<file path="src/rtl/pc_redirect_ctrl_if.sv">
// rtl/pc_redirect_ctrl_if.sv - execute/fetch-side signal bundle for the PC redirect controller
// Purpose: groups the branch decision, fetch status and PC/flush results into one port.
// Signals:
//   stall, imem_busy                      pipeline hazard stall and outstanding fetch access
//   branch_valid, branch_type, jump,
//   b_taken, branch_target                execute-stage control-flow decision
//   pc, flush, misalign_err, redirect_cnt controller results
// Modports: master drives decisions and status; slave is the controller.
interface pc_redirect_ctrl_if #(
  parameter int unsigned XLEN  = 32,
  parameter int unsigned CNT_W = 16
);
  logic             stall;
  logic             branch_valid;
  logic [2:0]       branch_type;
  logic             jump;
  logic             b_taken;
  logic [XLEN-1:0]  branch_target;
  logic             imem_busy;
  logic [XLEN-1:0]  pc;
  logic             flush;
  logic             misalign_err;
  logic [CNT_W-1:0] redirect_cnt;

  modport master (
    output stall, branch_valid, branch_type, jump, b_taken, branch_target, imem_busy,
    input  pc, flush, misalign_err, redirect_cnt
  );

  modport slave (
    input  stall, branch_valid, branch_type, jump, b_taken, branch_target, imem_busy,
    output pc, flush, misalign_err, redirect_cnt
  );
endinterface

</file>
<file path="src/rtl/pc_redirect_ctrl.sv">
// rtl/pc_redirect_ctrl.sv - fetch PC register with branch redirect, deferred load and IF/ID flush
// Purpose: owns the fetch PC, advances it by 4, applies taken branches/jumps as redirects,
//   and holds a redirect aside while instruction memory has an access in flight.
// Ports:
//   clk  in  system clock, rising edge
//   rst  in  asynchronous active-high reset
//   bus  slave modport of pc_redirect_ctrl_if (decision inputs; pc, flush, misalign_err,
//        redirect_cnt outputs)
module pc_redirect_ctrl #(
  parameter int unsigned     XLEN     = 32,
  parameter logic [XLEN-1:0] RESET_PC = '0,
  parameter int unsigned     CNT_W    = 16
) (
  input logic               clk,
  input logic               rst,
  pc_redirect_ctrl_if.slave bus
);
  localparam logic [2:0] BT_NONE = 3'd0;

  typedef enum logic {ST_RUN, ST_HOLD} state_t;

  state_t           state_q, state_d;
  logic [XLEN-1:0]  pc_q, pc_d;
  logic [XLEN-1:0]  pend_q, pend_d;
  logic [CNT_W-1:0] cnt_q;
  logic             take, aligned;
  logic             cnt_inc, flush_c, mis_c;

  assign take    = bus.branch_valid & (bus.jump | ((bus.branch_type != BT_NONE) & bus.b_taken));
  assign aligned = (bus.branch_target[1:0] == 2'b00);

  always_comb begin
    state_d = state_q;
    pc_d    = pc_q;
    pend_d  = pend_q;
    cnt_inc = 1'b0;
    flush_c = 1'b0;
    mis_c   = 1'b0;
    case (state_q)
      ST_RUN: begin
        if (take && aligned) begin
          // Redirect wins over stall; a busy fetch only delays the PC load.
          flush_c = 1'b1;
          cnt_inc = 1'b1;
          if (bus.imem_busy) begin
            pend_d  = bus.branch_target;
            state_d = ST_HOLD;
          end else begin
            pc_d = bus.branch_target;
          end
        end else begin
          // A misaligned taken target is reported and otherwise treated as fall-through.
          mis_c = take;
          if (!bus.stall && !bus.imem_busy) begin
            pc_d = pc_q + XLEN'(4);
          end
        end
      end
      ST_HOLD: begin
        // Everything returning from the in-flight access is wrong-path; execute is also
        // being flushed, so branch_valid and stall are ignored here.
        flush_c = 1'b1;
        if (!bus.imem_busy) begin
          pc_d    = pend_q;
          state_d = ST_RUN;
        end
      end
      default: begin
        state_d = ST_RUN;
      end
    endcase
  end

  always_ff @(posedge clk or posedge rst) begin
    if (rst) begin
      state_q <= ST_RUN;
      pc_q    <= RESET_PC;
      pend_q  <= '0;
      cnt_q   <= '0;
    end else begin
      state_q <= state_d;
      pc_q    <= pc_d;
      pend_q  <= pend_d;
      if (cnt_inc && (cnt_q != {CNT_W{1'b1}})) begin
        cnt_q <= cnt_q + CNT_W'(1);
      end
    end
  end

  // Combinational outputs are forced low while reset is held so inputs cannot leak through.
  assign bus.pc           = pc_q;
  assign bus.flush        = flush_c & ~rst;
  assign bus.misalign_err = mis_c & ~rst;
  assign bus.redirect_cnt = cnt_q;
endmodule
</file>
<file path="src/flat_wrapper.sv">
// flat-port wrapper written by rule: the top's interface ports become plain ports
module pc_redirect_ctrl_flat 
#(
  parameter int unsigned     XLEN     = 32,
  parameter logic [XLEN-1:0] RESET_PC = '0,
  parameter int unsigned     CNT_W    = 16
)
  (clk, rst, bus_stall, bus_branch_valid, bus_branch_type, bus_jump, bus_b_taken, bus_branch_target, bus_imem_busy, bus_pc, bus_flush, bus_misalign_err, bus_redirect_cnt);
  pc_redirect_ctrl_if #(.XLEN(XLEN), .CNT_W(CNT_W)) bus_i ();
  input logic clk;
  input logic rst;
  input wire logic [$bits(bus_i.stall)-1:0] bus_stall;
  input wire logic [$bits(bus_i.branch_valid)-1:0] bus_branch_valid;
  input wire logic [$bits(bus_i.branch_type)-1:0] bus_branch_type;
  input wire logic [$bits(bus_i.jump)-1:0] bus_jump;
  input wire logic [$bits(bus_i.b_taken)-1:0] bus_b_taken;
  input wire logic [$bits(bus_i.branch_target)-1:0] bus_branch_target;
  input wire logic [$bits(bus_i.imem_busy)-1:0] bus_imem_busy;
  output wire logic [$bits(bus_i.pc)-1:0] bus_pc;
  output wire logic [$bits(bus_i.flush)-1:0] bus_flush;
  output wire logic [$bits(bus_i.misalign_err)-1:0] bus_misalign_err;
  output wire logic [$bits(bus_i.redirect_cnt)-1:0] bus_redirect_cnt;
  assign bus_i.stall = bus_stall;
  assign bus_i.branch_valid = bus_branch_valid;
  assign bus_i.branch_type = bus_branch_type;
  assign bus_i.jump = bus_jump;
  assign bus_i.b_taken = bus_b_taken;
  assign bus_i.branch_target = bus_branch_target;
  assign bus_i.imem_busy = bus_imem_busy;
  assign bus_pc = bus_i.pc;
  assign bus_flush = bus_i.flush;
  assign bus_misalign_err = bus_i.misalign_err;
  assign bus_redirect_cnt = bus_i.redirect_cnt;
  pc_redirect_ctrl #(.XLEN(XLEN), .RESET_PC(RESET_PC), .CNT_W(CNT_W)) u_core (.clk(clk), .rst(rst), .bus(bus_i));
endmodule
</file>
<file path="config.mk">
export PLATFORM = asap7
export DESIGN_NAME = pc_redirect_ctrl_flat
export DESIGN_NICKNAME = d
export VERILOG_FILES = /design/src/rtl/pc_redirect_ctrl_if.sv /design/src/rtl/pc_redirect_ctrl.sv /design/src/flat_wrapper.sv
export SDC_FILE = /design/constraint.sdc
export NUM_CORES = 1
export LEC_CHECK = 0
export ABC_AREA = 1
export BUFFER_PORTS_ARGS = -buffer_cell BUFx2_ASAP7_75t_R
export CAP_MARGIN = 30
export CORE_MARGIN = 0.5
export CORE_UTILIZATION = 63
export CORNER = BC
export CTS_CLUSTER_SIZE = 10
export DETAILED_ROUTE_END_ITERATION = 8
export HOLD_SLACK_MARGIN = 8.0
export PLACE_DENSITY = 0.94
export RECOVER_POWER = 100
export SLEW_MARGIN = 25
export SYNTH_ARGS = -nofsm -noshare
export SYNTH_HDL_FRONTEND = slang
export SYNTH_SLANG_ARGS = --single-unit
</file>
<file path="constraint.sdc">
# times in ps, capacitances in fF
create_clock -name clk -period 780 [get_ports clk]
set_input_delay 78 -clock clk [delete_from_list [all_inputs] [get_ports clk]]
set_output_delay 78 -clock clk [all_outputs]
set_load 5 [all_outputs]
</file>
==> impl_metrics.env, run 1 <==
export IMPL_asyncSetResetFlopFracSynth=1.00
export IMPL_combinational_family_with_the_most_area_after_synthesis="simple AND/OR/NAND/NOR gates"
export IMPL_headroom_to_the_max_slew_limit=0.172
export IMPL_critical_path_required_ps=702
export IMPL_final_layout_size_suffix_gt1_frac=0.251
export IMPL_cts_setup_buffers=0
export IMPL_critical_path_cell_by_cell="BUFx2 > OAI21x1 > INVx1 > AND3x1 > BUFx2"
export IMPL_outcome="complete, no violations"
export IMPL_kind_of_capture_point_of_the_worst_setup_path="output pin"
export IMPL_cap_violations=0
export IMPL_layout_area_overhead_pct=15.4
export IMPL_min_delay_path_class="flip-flop to flip-flop"
export IMPL_drt_wirelength_per_cell_microns=1.77
export IMPL_finalPower_mw=0.664
export IMPL_drt_pass1_iterations=4
export IMPL_final_fill_count=632
export IMPL_std_cell_rows=42
export IMPL_m4WireLength_microns=149
export IMPL_critPathSlowestCell="INVx1_ASAP7_75t_R"
export IMPL_place_detailed_hpwl_microns=1210
export IMPL_final_setup_skew_ps=2.78
export IMPL_ys_dominant_reg_cell="DFFASRHQNx1_ASAP7_75t_R"
export IMPL_drc_errors=0
export IMPL_synth_compound_area_frac=0.185
export IMPL_slowest_delay_ps=87
export IMPL_register_area_sq_um=30.7
export IMPL_io_buffer_count=91
export IMPL_cts_root_to_sink_buffers=2
export IMPL_start_kind="flip-flop"
export IMPL_cts_num_sinks=81
export IMPL_drv_slew=0
export IMPL_synthTopCellsByArea="DFFASRHQNx1_ASAP7_75t_R, NOR2x1_ASAP7_75t_R, OAI21x1_ASAP7_75t_R, NAND2x1_ASAP7_75t_R, AOI21x1_ASAP7_75t_R"
export IMPL_cpLargestDelayFamily="buffers and inverters"
export IMPL_post_drt_via_cell_ratio=6.53
export IMPL_dr_wl_m3_microns=874
export IMPL_grt_setup_unrepaired="no"
export IMPL_synth_yosys_seq_area_share=0.373
export IMPL_netlist_cell_type_count=30
export IMPL_post_route_min_period_ps=454
export IMPL_die_width_microns=12.4
export IMPL_postCtsHoldBufs=0
export IMPL_timing_final_setup_violations=0
export IMPL_fin_setup_tns_ps=0
export IMPL_initial_core_util=0.638
export IMPL_count_of_h_tree_levels_built_during_cts=3
export IMPL_die_area_sq_um=155
export IMPL_netlist_top_cell_by_area="DFFASRHQNx1_ASAP7_75t_R"
export IMPL_number_of_global_route_vias_before_repair=5872
export IMPL_synth_top_area_frac=0.373
export IMPL_clock_insertion_delay_at_the_later_pin_of_the_skew_report_ps=48
export IMPL_worstPathBufferInverterCount=3
export IMPL_critical_path_most_common_cell="BUFx2_ASAP7_75t_R"
export IMPL_gp_congestion=0.575
export IMPL_synth_adder_area_share=0
export IMPL_final_hold_viol_count=0
export IMPL_max_vdd_ir_drop_mv=1.96
export IMPL_grt_start_max_net_pins=63
export IMPL_power_leakage_nw=49.2
export IMPL_global_route_overflow_total=0
export IMPL_antennaDiodeCount=0
export IMPL_synth_area_sq_um=82.4
export IMPL_setup_worst_path_class="flip-flop to output pin"
export IMPL_cell_with_the_most_instances_after_synthesis="NOR2x1_ASAP7_75t_R"
export IMPL_synth_simple_area_share=0.332
export IMPL_floorplan_core_area_sq_um=129
export IMPL_num_vias=5847
export IMPL_cts_root_buffer="BUFx4_ASAP7_75t_R"
export IMPL_ys_top_cells_by_count="NOR2x1_ASAP7_75t_R, INVx1_ASAP7_75t_R, DFFASRHQNx1_ASAP7_75t_R"
export IMPL_drtAntennaViolNets=0
export IMPL_design_portCount=92
export IMPL_cts_repair_resize_count=0
export IMPL_multi_input_logic_area_sq_um=45.0
export IMPL_cts_buffers_inserted=9
export IMPL_final_net_count=849
export IMPL_cell_count_after_synthesis=642
export IMPL_fin_crit_sh=0.582
export IMPL_max_freq_ghz=2.20
export IMPL_worst_path_max_fanout=21
export IMPL_yosysWarningCount=1
export IMPL_tritoncts="built"
export IMPL_crit_arrival_ps=376
export IMPL_number_of_storage_elements_in_the_synthesis_netlist=81
export IMPL_die_h_microns=12.4
export IMPL_synth_avg_cell_area_sq_um=0.128
export IMPL_grt_pass1_wl_microns=2660
export IMPL_wl_m2_microns=510
export IMPL_tightestPinTransition_ps=265
export IMPL_cts_clk_pin_slew_worst_paths_ps=18
export IMPL_synth_xor_area_share=0.0313
export IMPL_global_route_usage_sum=0.135
export IMPL_drt_wl_total_microns=1580
export IMPL_dr_first_iter_drc_count=90
export IMPL_power_density_mw_per_mm2=6990
==> path summary, 6_finish.rpt <==
check | start | endpoint | slack [ps] | cells past startpoint
min in group asynchronous | rst | u_core.pend_q[3] | 87 | 2
min reg2reg | u_core.bus.redirect_cnt[14] | u_core.bus.redirect_cnt[14] | 39 | 1
max reg2reg | u_core.state_q | u_core.pend_q[22] | 383 | 5
max in group asynchronous | rst | u_core.bus.redirect_cnt[3] | 549 | 3
max | u_core.state_q | bus_misalign_err | 326 | 5
min | u_core.bus.redirect_cnt[14] | u_core.bus.redirect_cnt[14] | 39 | 1
==> cells by family after synthesis <==
kind of cell           after synthesis
AO/OA/AOI/OAI                      138
XOR/XNOR                            16
other                                1
flip-flops                          81
buffers and inverters              120
AND/OR/NAND/NOR                    286
==> final cells by class <==
| cell class | instances | area share |
|---|---|---|
| clock buffers | 15 | 0.0192 |
| tie cells | 81 | 0.0373 |
| inverters | 95 | 0.0437 |
| clock inverters | 1 | 0.000767 |
| repair buffers | 99 | 0.0767 |
| flip-flops and latches | 81 | 0.323 |
| multi-input cells | 440 | 0.474 |
| well taps | 84 | 0.0258 |
==> metal layers <==
metal | global-route usage | vias up | part of all wire
M1 | - | 2232 | -
M2 | 0.285 | 3199 | 0.32
M3 | 0.301 | 351 | 0.55
M4 | 0.0345 | 65 | 0.094
M5 | 0.0375 | 0 | 0.030
M6 | 0 | 0 | 0
M7 | 0 | - | 0
==> metrics by stage <==
stage	std cells	util	worst slack [ps]	area, sq um	hold slack [ps]
2_1_floorplan	722	-	391	85.9	36.2
5_1_grt	896	0.736	317	95.0	39.0
3_5_place_dp	878	0.724	360	93.6	38.5
4_1_cts	894	0.739	346	95.5	38.7
3_3_place_gp	874	0.719	303	92.8	37.5
6_report	896	0.736	326	95.0	38.7
==> worst register-to-register path: cells and delay by family, from the launching register on <==
kind | cells | stage delay (ps)
compound gates | 1 | 15
simple gates | 3 | 234
flops | 1 | 72
buf+inv | 1 | 65
==> power by group <==
group	total [mW]	internal, mW	switching (mW)
Combinational	0.306	0.125	0.181
Clock	0.110	0.0572	0.0531
Sequential	0.248	0.197	0.0508
==> cells in the final DEF, fill, tap and decap left out, drive strengths merged, types with 2 or more instances in the layout <==
cell type / count
AO21: 33
NAND2: 72
OAI21: 58
OR4: 2
TIEHI: 81
AND4: 2
OAI22: 2
AO22: 2
NAND3: 12
AND2: 32
BUF: 114
NOR3: 5
DFFASRHQN: 81
OR2: 28
INV: 96
AND3: 10
XOR2: 15
AOI21: 42
NOR2: 122
==> flip-flops by register name, indices dropped and copies added, names as in the netlist <==
signal,flops
u_core.pend_q,32
u_core.bus.redirect_cnt,16
u_core.bus.pc,32
u_core.state_q,1
Power figures use the tool's default switching activity.
==> inputs of run 2 (changes only) <==
--- a/config.mk
+++ b/config.mk
@@ -5,16 +5,16 @@
 export SDC_FILE = /design/constraint.sdc
 export NUM_CORES = 1
 export LEC_CHECK = 0
-export ABC_AREA = 1
+export ABC_AREA = 0
 export BUFFER_PORTS_ARGS = -buffer_cell BUFx2_ASAP7_75t_R
 export CAP_MARGIN = 30
 export CORE_MARGIN = 0.5
-export CORE_UTILIZATION = 63
+export CORE_UTILIZATION = 52
 export CORNER = BC
 export CTS_CLUSTER_SIZE = 10
 export DETAILED_ROUTE_END_ITERATION = 8
 export HOLD_SLACK_MARGIN = 8.0
-export PLACE_DENSITY = 0.94
+export PLACE_DENSITY = 0.85
 export RECOVER_POWER = 100
 export SLEW_MARGIN = 25
 export SYNTH_ARGS = -nofsm -noshare
==> constraint.sdc (replaced) <==
# times in ps, capacitances in fF
create_clock -name clk -period 365 [get_ports clk]
set_input_delay 36.5 -clock clk [delete_from_list [all_inputs] [get_ports clk]]
set_output_delay 36.5 -clock clk [all_outputs]
set_load 5 [all_outputs]
==> run 2 against run 1 <==
Compared with the run above:
- highest routed layer unchanged
- combinational power rose by 58%
- clock-buffer cell count is 1 higher
- clock skew down 0.075 ps
- register-to-register slack lost 320 ps
- utilization decreased by 9.9 points
- die area increased by 4.0%
- final area down 9.7%
- largest power group is now sequential cells
- first-iteration DRC count rose by 110%
- clock power up 140%
- final cell count down 13%
- worst hold slack got worse by 26 ps
- the run now ends with max-capacitance violations, max-slew violations unresolved
- power grew 91%
==> impl_metrics.env, run 2 <==
export IMPL_mostFrequentLayoutCells="BUFx2_ASAP7_75t_R, DFFASRHQNx1_ASAP7_75t_R, TIEHIx1_ASAP7_75t_R, INVx1_ASAP7_75t_R, NAND2x1_ASAP7_75t_R"
export IMPL_power_density_mw_per_mm2=14800
export IMPL_fin_setup_tns_ps=0
export IMPL_netlist_top_cell_by_area="DFFASRHQNx1_ASAP7_75t_R"
export IMPL_min_delay_path_class="primary input to flip-flop"
export IMPL_synth_avg_cell_area_sq_um=0.141
export IMPL_global_route_usage_sum=0.116
export IMPL_power_leakage_nw=41.5
export IMPL_global_route_overflow_total=0
export IMPL_cts_root_to_sink_buffers=2
export IMPL_number_of_global_route_vias_before_repair=5235
export IMPL_antennaDiodeCount=0
export IMPL_die_width_microns=12.7
export IMPL_synth_compound_area_frac=0.237
export IMPL_design_portCount=92
export IMPL_drt_wirelength_per_cell_microns=1.94
export IMPL_synthTopCellsByArea="DFFASRHQNx1_ASAP7_75t_R, NAND2x1_ASAP7_75t_R, OA21x2_ASAP7_75t_R, OR3x1_ASAP7_75t_R, OAI22x1_ASAP7_75t_R"
export IMPL_cts_root_buffer="BUFx4_ASAP7_75t_R"
export IMPL_combinational_family_with_the_most_area_after_synthesis="compound AO/OA/AOI/OAI gates"
export IMPL_die_h_microns=12.7
export IMPL_cts_buffers_inserted=9
export IMPL_crit_arrival_ps=275
export IMPL_synth_area_sq_um=70.9
export IMPL_layout_area_overhead_pct=20.9
export IMPL_io_buffer_count=91
export IMPL_cap_violations=1
export IMPL_initial_core_util=0.526
export IMPL_timing_final_setup_violations=0
export IMPL_synth_top_area_frac=0.433
export IMPL_gp_congestion=0.555
export IMPL_worstPathBufferInverterCount=2
export IMPL_synth_xor_area_share=0.0294
export IMPL_ys_top_cells_by_count="DFFASRHQNx1_ASAP7_75t_R, INVx1_ASAP7_75t_R, NAND2x1_ASAP7_75t_R"
export IMPL_cts_setup_buffers=0
export IMPL_cell_count_after_synthesis=504
export IMPL_final_net_count=729
export IMPL_global_route_usage_m2=0.273
export IMPL_worst_path_max_fanout=31
export IMPL_grt_setup_unrepaired="no"
export IMPL_headroom_to_the_max_slew_limit=-0.193
export IMPL_synth_adder_area_share=0
export IMPL_final_layout_size_suffix_gt1_frac=0.353
export IMPL_r2r_setup_slack_ps=58
export IMPL_critPathSlowestCell="AO31x2_ASAP7_75t_R"
export IMPL_drtAntennaViolNets=0
export IMPL_std_cell_rows=43
export IMPL_finalHoldWorstSlack_ps=12.4
export IMPL_busiest_layer="M2"
export IMPL_yosysWarningCount=1
export IMPL_grt_start_max_net_pins=61
export IMPL_failing_checks="max-capacitance violations, max-slew violations"
export IMPL_kind_of_capture_point_of_the_worst_setup_path="output pin"
export IMPL_critical_path_cell_by_cell="INVx1 > AO31x2 > AND2x2 > BUFx2"
export IMPL_grt_pass1_wl_microns=2440
export IMPL_max_freq_ghz=3.21
export IMPL_count_of_h_tree_levels_built_during_cts=3
export IMPL_cts_num_sinks=81
export IMPL_postLayoutCellArea_sq_um=85.8
export IMPL_drt_wl_total_microns=1510
export IMPL_clock_insertion_delay_at_the_later_pin_of_the_skew_report_ps=48
export IMPL_netlist_cell_type_count=33
export IMPL_utilization_after_layout=0.637
export IMPL_dr_first_iter_drc_count=192
export IMPL_setup_worst_path_class="flip-flop to output pin"
export IMPL_critical_path_required_ps=329
export IMPL_ys_dominant_reg_cell="DFFASRHQNx1_ASAP7_75t_R"
export IMPL_num_vias=5740
export IMPL_max_vdd_ir_drop_mv=4.40
export IMPL_final_setup_skew_ps=2.70
export IMPL_placed_area_sq_um=81.5
export IMPL_die_area_sq_um=161
export IMPL_tritoncts="built"
export IMPL_synth_yosys_seq_area_share=0.433
export IMPL_start_kind="flip-flop"
export IMPL_drt_pass1_iterations=4
export IMPL_final_hold_viol_count=0
export IMPL_post_drt_via_cell_ratio=7.38
export IMPL_fin_crit_sh=0.853
export IMPL_slowest_delay_ps=66
export IMPL_cpLargestDelayFamily="buffers and inverters"
export IMPL_post_route_min_period_ps=311
export IMPL_globalRoutem4Util=0.0324
export IMPL_number_of_storage_elements_in_the_synthesis_netlist=81
export IMPL_drv_slew=59
export IMPL_outcome="finished with violations"
export IMPL_cell_with_the_most_instances_after_synthesis="DFFASRHQNx1_ASAP7_75t_R"
export IMPL_drc_errors=0
export IMPL_tightestPinTransition_ps=382
export IMPL_asyncSetResetFlopFracSynth=1.00
export IMPL_globalRoutem3Util=0.230
export IMPL_cts_clk_pin_slew_worst_paths_ps=18
export IMPL_layout_cells_most_common="BUFx2_ASAP7_75t_R"
export IMPL_place_detailed_hpwl_microns=1030
export IMPL_synth_simple_area_share=0.223
export IMPL_floorplan_core_area_sq_um=135
==> run 2: routing by layer <==
metal  vias to the layer above  part of all wire  wire, microns
M4                          65              0.12            188
M3                         483              0.49            745
M2                        3133              0.35            527
M5                           0             0.031             47
M7                           -                 0              0
M6                           0                 0              0
M1                        2059                 -              -
==> run 2: path summary, 6_finish.rpt <==
kind	from	to	depth (start not counted)
max reg2reg	u_core.state_q	u_core.pend_q[5]	3
min in group asynchronous	rst	u_core.bus.redirect_cnt[0]	3
min reg2reg	u_core.bus.pc[0]	u_core.bus.pc[0]	1
max in group asynchronous	rst	u_core.pend_q[30]	4
max	u_core.state_q	bus_flush	4
min	bus_imem_busy	u_core.pend_q[1]	2
==> run 2: area by class of cell <==
class	count	area, sq um
fillers	636	49.0
multi-input cells	323	34.7
flip-flops and latches	81	30.7
repair buffers	128	9.35
tie cells	81	3.54
inverters	63	2.76
well taps	86	2.51
clock buffers	16	2.20
==> run 2: cells by family after synthesis <==
logic type / count (synthesis)
buffers and inverters: 99
and+or+nand+nor: 169
xor gates and xnor gates: 13
AOI/OAI and AO/OA: 141
other: 1
DFF: 81
==> run 2: report_power, final <==
group          internal [mW]  switching (mW)
clock network          0.151           0.112
registers              0.420           0.107
logic                  0.213           0.269
==> run 2: metrics by stage <==
stage,total power [mW],std cells,worst slack [ps]
after floorplan,0.897,584,73.3
after global placement,0.998,731,94.4
after detailed placement,1.00,731,89.7
after CTS,1.27,778,54.9
after global routing,1.31,778,46.2
final,1.27,778,53.5
==> run 2: timing repair <==
action | CTS | global route
setup endpoints to repair | 0 | 0
resized for setup | 0 | 0
hold endpoints to repair | 51 | 0
hold buffers | 31 | 0
==> inputs of run 3 (changes only) <==
--- a/config.mk
+++ b/config.mk
@@ -9,12 +9,12 @@
 export BUFFER_PORTS_ARGS = -buffer_cell BUFx2_ASAP7_75t_R
 export CAP_MARGIN = 30
 export CORE_MARGIN = 0.5
-export CORE_UTILIZATION = 52
+export CORE_UTILIZATION = 58
 export CORNER = BC
 export CTS_CLUSTER_SIZE = 10
 export DETAILED_ROUTE_END_ITERATION = 8
 export HOLD_SLACK_MARGIN = 8.0
-export PLACE_DENSITY = 0.85
+export PLACE_DENSITY = 0.89
 export RECOVER_POWER = 100
 export SLEW_MARGIN = 25
 export SYNTH_ARGS = -nofsm -noshare
==> constraint.sdc (replaced) <==
# times in ps, capacitances in fF
create_clock -name clk -period 300 [get_ports clk]
set_input_delay 30 -clock clk [delete_from_list [all_inputs] [get_ports clk]]
set_output_delay 30 -clock clk [all_outputs]
set_load 5 [all_outputs]
==> run 3 against run 2 <==
Compared with the run above:
- global-route usage grew 1.5 points
- the run now ends clean
- non-clock buffer count grew 31
- highest routed layer unchanged
- critical path depth is 1 higher
- sequential share of layout area down 0.75 points
- die area down 9.6%
- worst hold slack got worse by 2.7 ps
- final area increased by 2.1%
- clock power increased by 9.2%
- critical endpoint is now u_core.bus.pc[28]
==> impl_metrics.env, run 3 (synthesis results as in run 2) <==
export IMPL_setup_worst_path_class="flip-flop to flip-flop"
export IMPL_final_setup_skew_ps=3.06
export IMPL_power_density_mw_per_mm2=17500
export IMPL_post_route_min_period_ps=281
export IMPL_final_fill_count=553
export IMPL_postCtsHoldBufs=45
export IMPL_m4WireLength_microns=179
export IMPL_crit_reg2reg_launch="u_core.bus.pc[4]"
export IMPL_layout_area_overhead_pct=23.5
export IMPL_global_route_overflow_total=0
export IMPL_min_delay_path_class="primary input to flip-flop"
export IMPL_drt_wl_total_microns=1570
export IMPL_num_vias=5889
export IMPL_min_delay_path_depth=3
export IMPL_drv_slew=0
export IMPL_global_route_usage_sum=0.131
export IMPL_critPathSlowestCell="OR4x1_ASAP7_75t_R"
export IMPL_antennaDiodeCount=0
export IMPL_design_portCount=92
export IMPL_worstReg2RegEnd="u_core.bus.pc[28]"
export IMPL_grt_start_max_net_pins=82
export IMPL_count_of_h_tree_levels_built_during_cts=3
export IMPL_start_kind="flip-flop"
export IMPL_final_layout_size_suffix_gt1_frac=0.380
export IMPL_crit_arrival_ps=324
export IMPL_dr_first_iter_drc_count=149
export IMPL_cts_clk_pin_slew_worst_paths_ps=18
export IMPL_slowest_delay_ps=64
export IMPL_cts_num_sinks=81
export IMPL_die_width_microns=12.1
export IMPL_final_hold_viol_count=0
export IMPL_kind_of_capture_point_of_the_worst_setup_path="flip-flop"
export IMPL_std_cell_rows=40
export IMPL_place_worst_setup_slack_ps=27.1
export IMPL_postLayoutCellArea_sq_um=87.6
export IMPL_cts_repair_resize_count=0
export IMPL_hold_path_end="u_core.pend_q[13]"
export IMPL_fin_setup_tns_ps=0
export IMPL_clock_insertion_delay_at_the_later_pin_of_the_skew_report_ps=48
export IMPL_floorplan_core_area_sq_um=119
export IMPL_final_net_count=760
export IMPL_fin_crit_sh=0.936
export IMPL_layout_cells_most_common="BUFx2_ASAP7_75t_R"
export IMPL_timing_final_setup_violations=0
export IMPL_number_of_global_route_vias_before_repair=5429
export IMPL_critical_path_cell_by_cell="OR5x1 > OR4x1 > OR4x1 > OR5x1 > AO32x1"
export IMPL_max_freq_ghz=3.56
export IMPL_power_leakage_nw=42.9
export IMPL_io_buffer_count=91
export IMPL_drt_wirelength_per_cell_microns=1.96
export IMPL_headroom_to_the_max_slew_limit=0.163
export IMPL_die_h_microns=12.1
export IMPL_postLayoutSetupSlackWorst_ps=19.1
export IMPL_outcome="complete, no violations"
export IMPL_drc_errors=0
export IMPL_gp_congestion=0.548
export IMPL_critical_path_required_ps=343
export IMPL_place_detailed_hpwl_microns=1050
export IMPL_r2r_setup_slack_ps=19
export IMPL_cts_setup_buffers=0
export IMPL_cap_violations=0
export IMPL_worst_path_max_fanout=18
export IMPL_wl_m2_microns=515
export IMPL_placed_area_sq_um=82.1
export IMPL_rr_worst_depth=5
export IMPL_drt_pass1_iterations=4
export IMPL_die_area_sq_um=145
export IMPL_drtAntennaViolNets=0
export IMPL_grt_setup_unrepaired="no"
export IMPL_grt_pass1_wl_microns=2510
export IMPL_max_vdd_ir_drop_mv=10.2
export IMPL_worstHoldStart="bus_branch_target[13]"
export IMPL_tightestPinTransition_ps=268
export IMPL_mostFrequentLayoutCells="BUFx2_ASAP7_75t_R, DFFASRHQNx1_ASAP7_75t_R, TIEHIx1_ASAP7_75t_R, INVx1_ASAP7_75t_R, NAND2x1_ASAP7_75t_R"
export IMPL_post_drt_via_cell_ratio=7.33
export IMPL_initial_core_util=0.596
export IMPL_dr_wl_m3_microns=830
export IMPL_tritoncts="built"
export IMPL_cts_root_to_sink_buffers=2
export IMPL_cts_buffers_inserted=9
export IMPL_cts_root_buffer="BUFx4_ASAP7_75t_R"
-- run 3: cell count changes in the layout (fill, tap and decap cells not counted) --
cell,previous run,this run
INVx3_ASAP7_75t_R,0,1
BUFx3_ASAP7_75t_R,1,5
BUFx8_ASAP7_75t_R,6,3
BUFx2_ASAP7_75t_R,127,156
-- run 3: area by class of cell --
class / count / area [sq um] / area share
multi-input combinational: 323 / 34.7 / 0.396
sequential: 81 / 30.7 / 0.350
timing repair buffer: 159 / 11.7 / 0.133
tie: 81 / 3.54 / 0.0404
inverter: 63 / 2.76 / 0.0314
tap: 80 / 2.33 / 0.0266
clock buffer: 15 / 1.82 / 0.0208
clock inverter: 1 / 0.0729 / 0.000832
-- run 3: worst max-delay path, delay by kind of cell (launching register included) --
kind	cells	cell delay (ps)
simple gates	4	191
flops	1	57
compound gates	1	24
-- run 3: how the worst max path moves through the flow --
stage,from,to,slack (ps),cells past startpoint
floorplan,rst,bus_flush,21,2
global placement,u_core.bus.pc[4],u_core.bus.pc[28],31,5
detailed placement,u_core.bus.pc[4],u_core.bus.pc[28],27,5
CTS,u_core.bus.pc[4],u_core.bus.pc[28],24,5
global route,u_core.bus.pc[4],u_core.bus.pc[28],14,5
finish,u_core.bus.pc[4],u_core.bus.pc[28],19,5
-- run 3: metrics by stage --
stage / utilization / hold slack [ps] / std cells / total power [mW]
after global routing: 0.737 / 8.08 / 803 / 1.57
final: 0.737 / 9.69 / 803 / 1.53
after detailed placement: 0.690 / 39.2 / 733 / 1.24
after CTS: 0.734 / 8.00 / 794 / 1.53
after global placement: 0.690 / 38.6 / 733 / 1.22
after floorplan: - / 34.9 / 584 / 1.09
-- run 3: report_power, final --
group	leakage, nW	total (mW)	switching (mW)	internal, mW
logic	31.9	0.610	0.341	0.268
registers	9.55	0.636	0.125	0.511
clock network	1.51	0.286	0.137	0.149
total	42.9	1.53	0.603	0.928
-- run 3: routing by layer --
metal	track usage	up-vias	part of all wire
M4	0.0247	67	0.11
M2	0.297	3199	0.33
M3	0.277	502	0.53
M7	0	-	0
M1	-	2121	-
M6	0	0	0
M5	0.0413	0	0.029
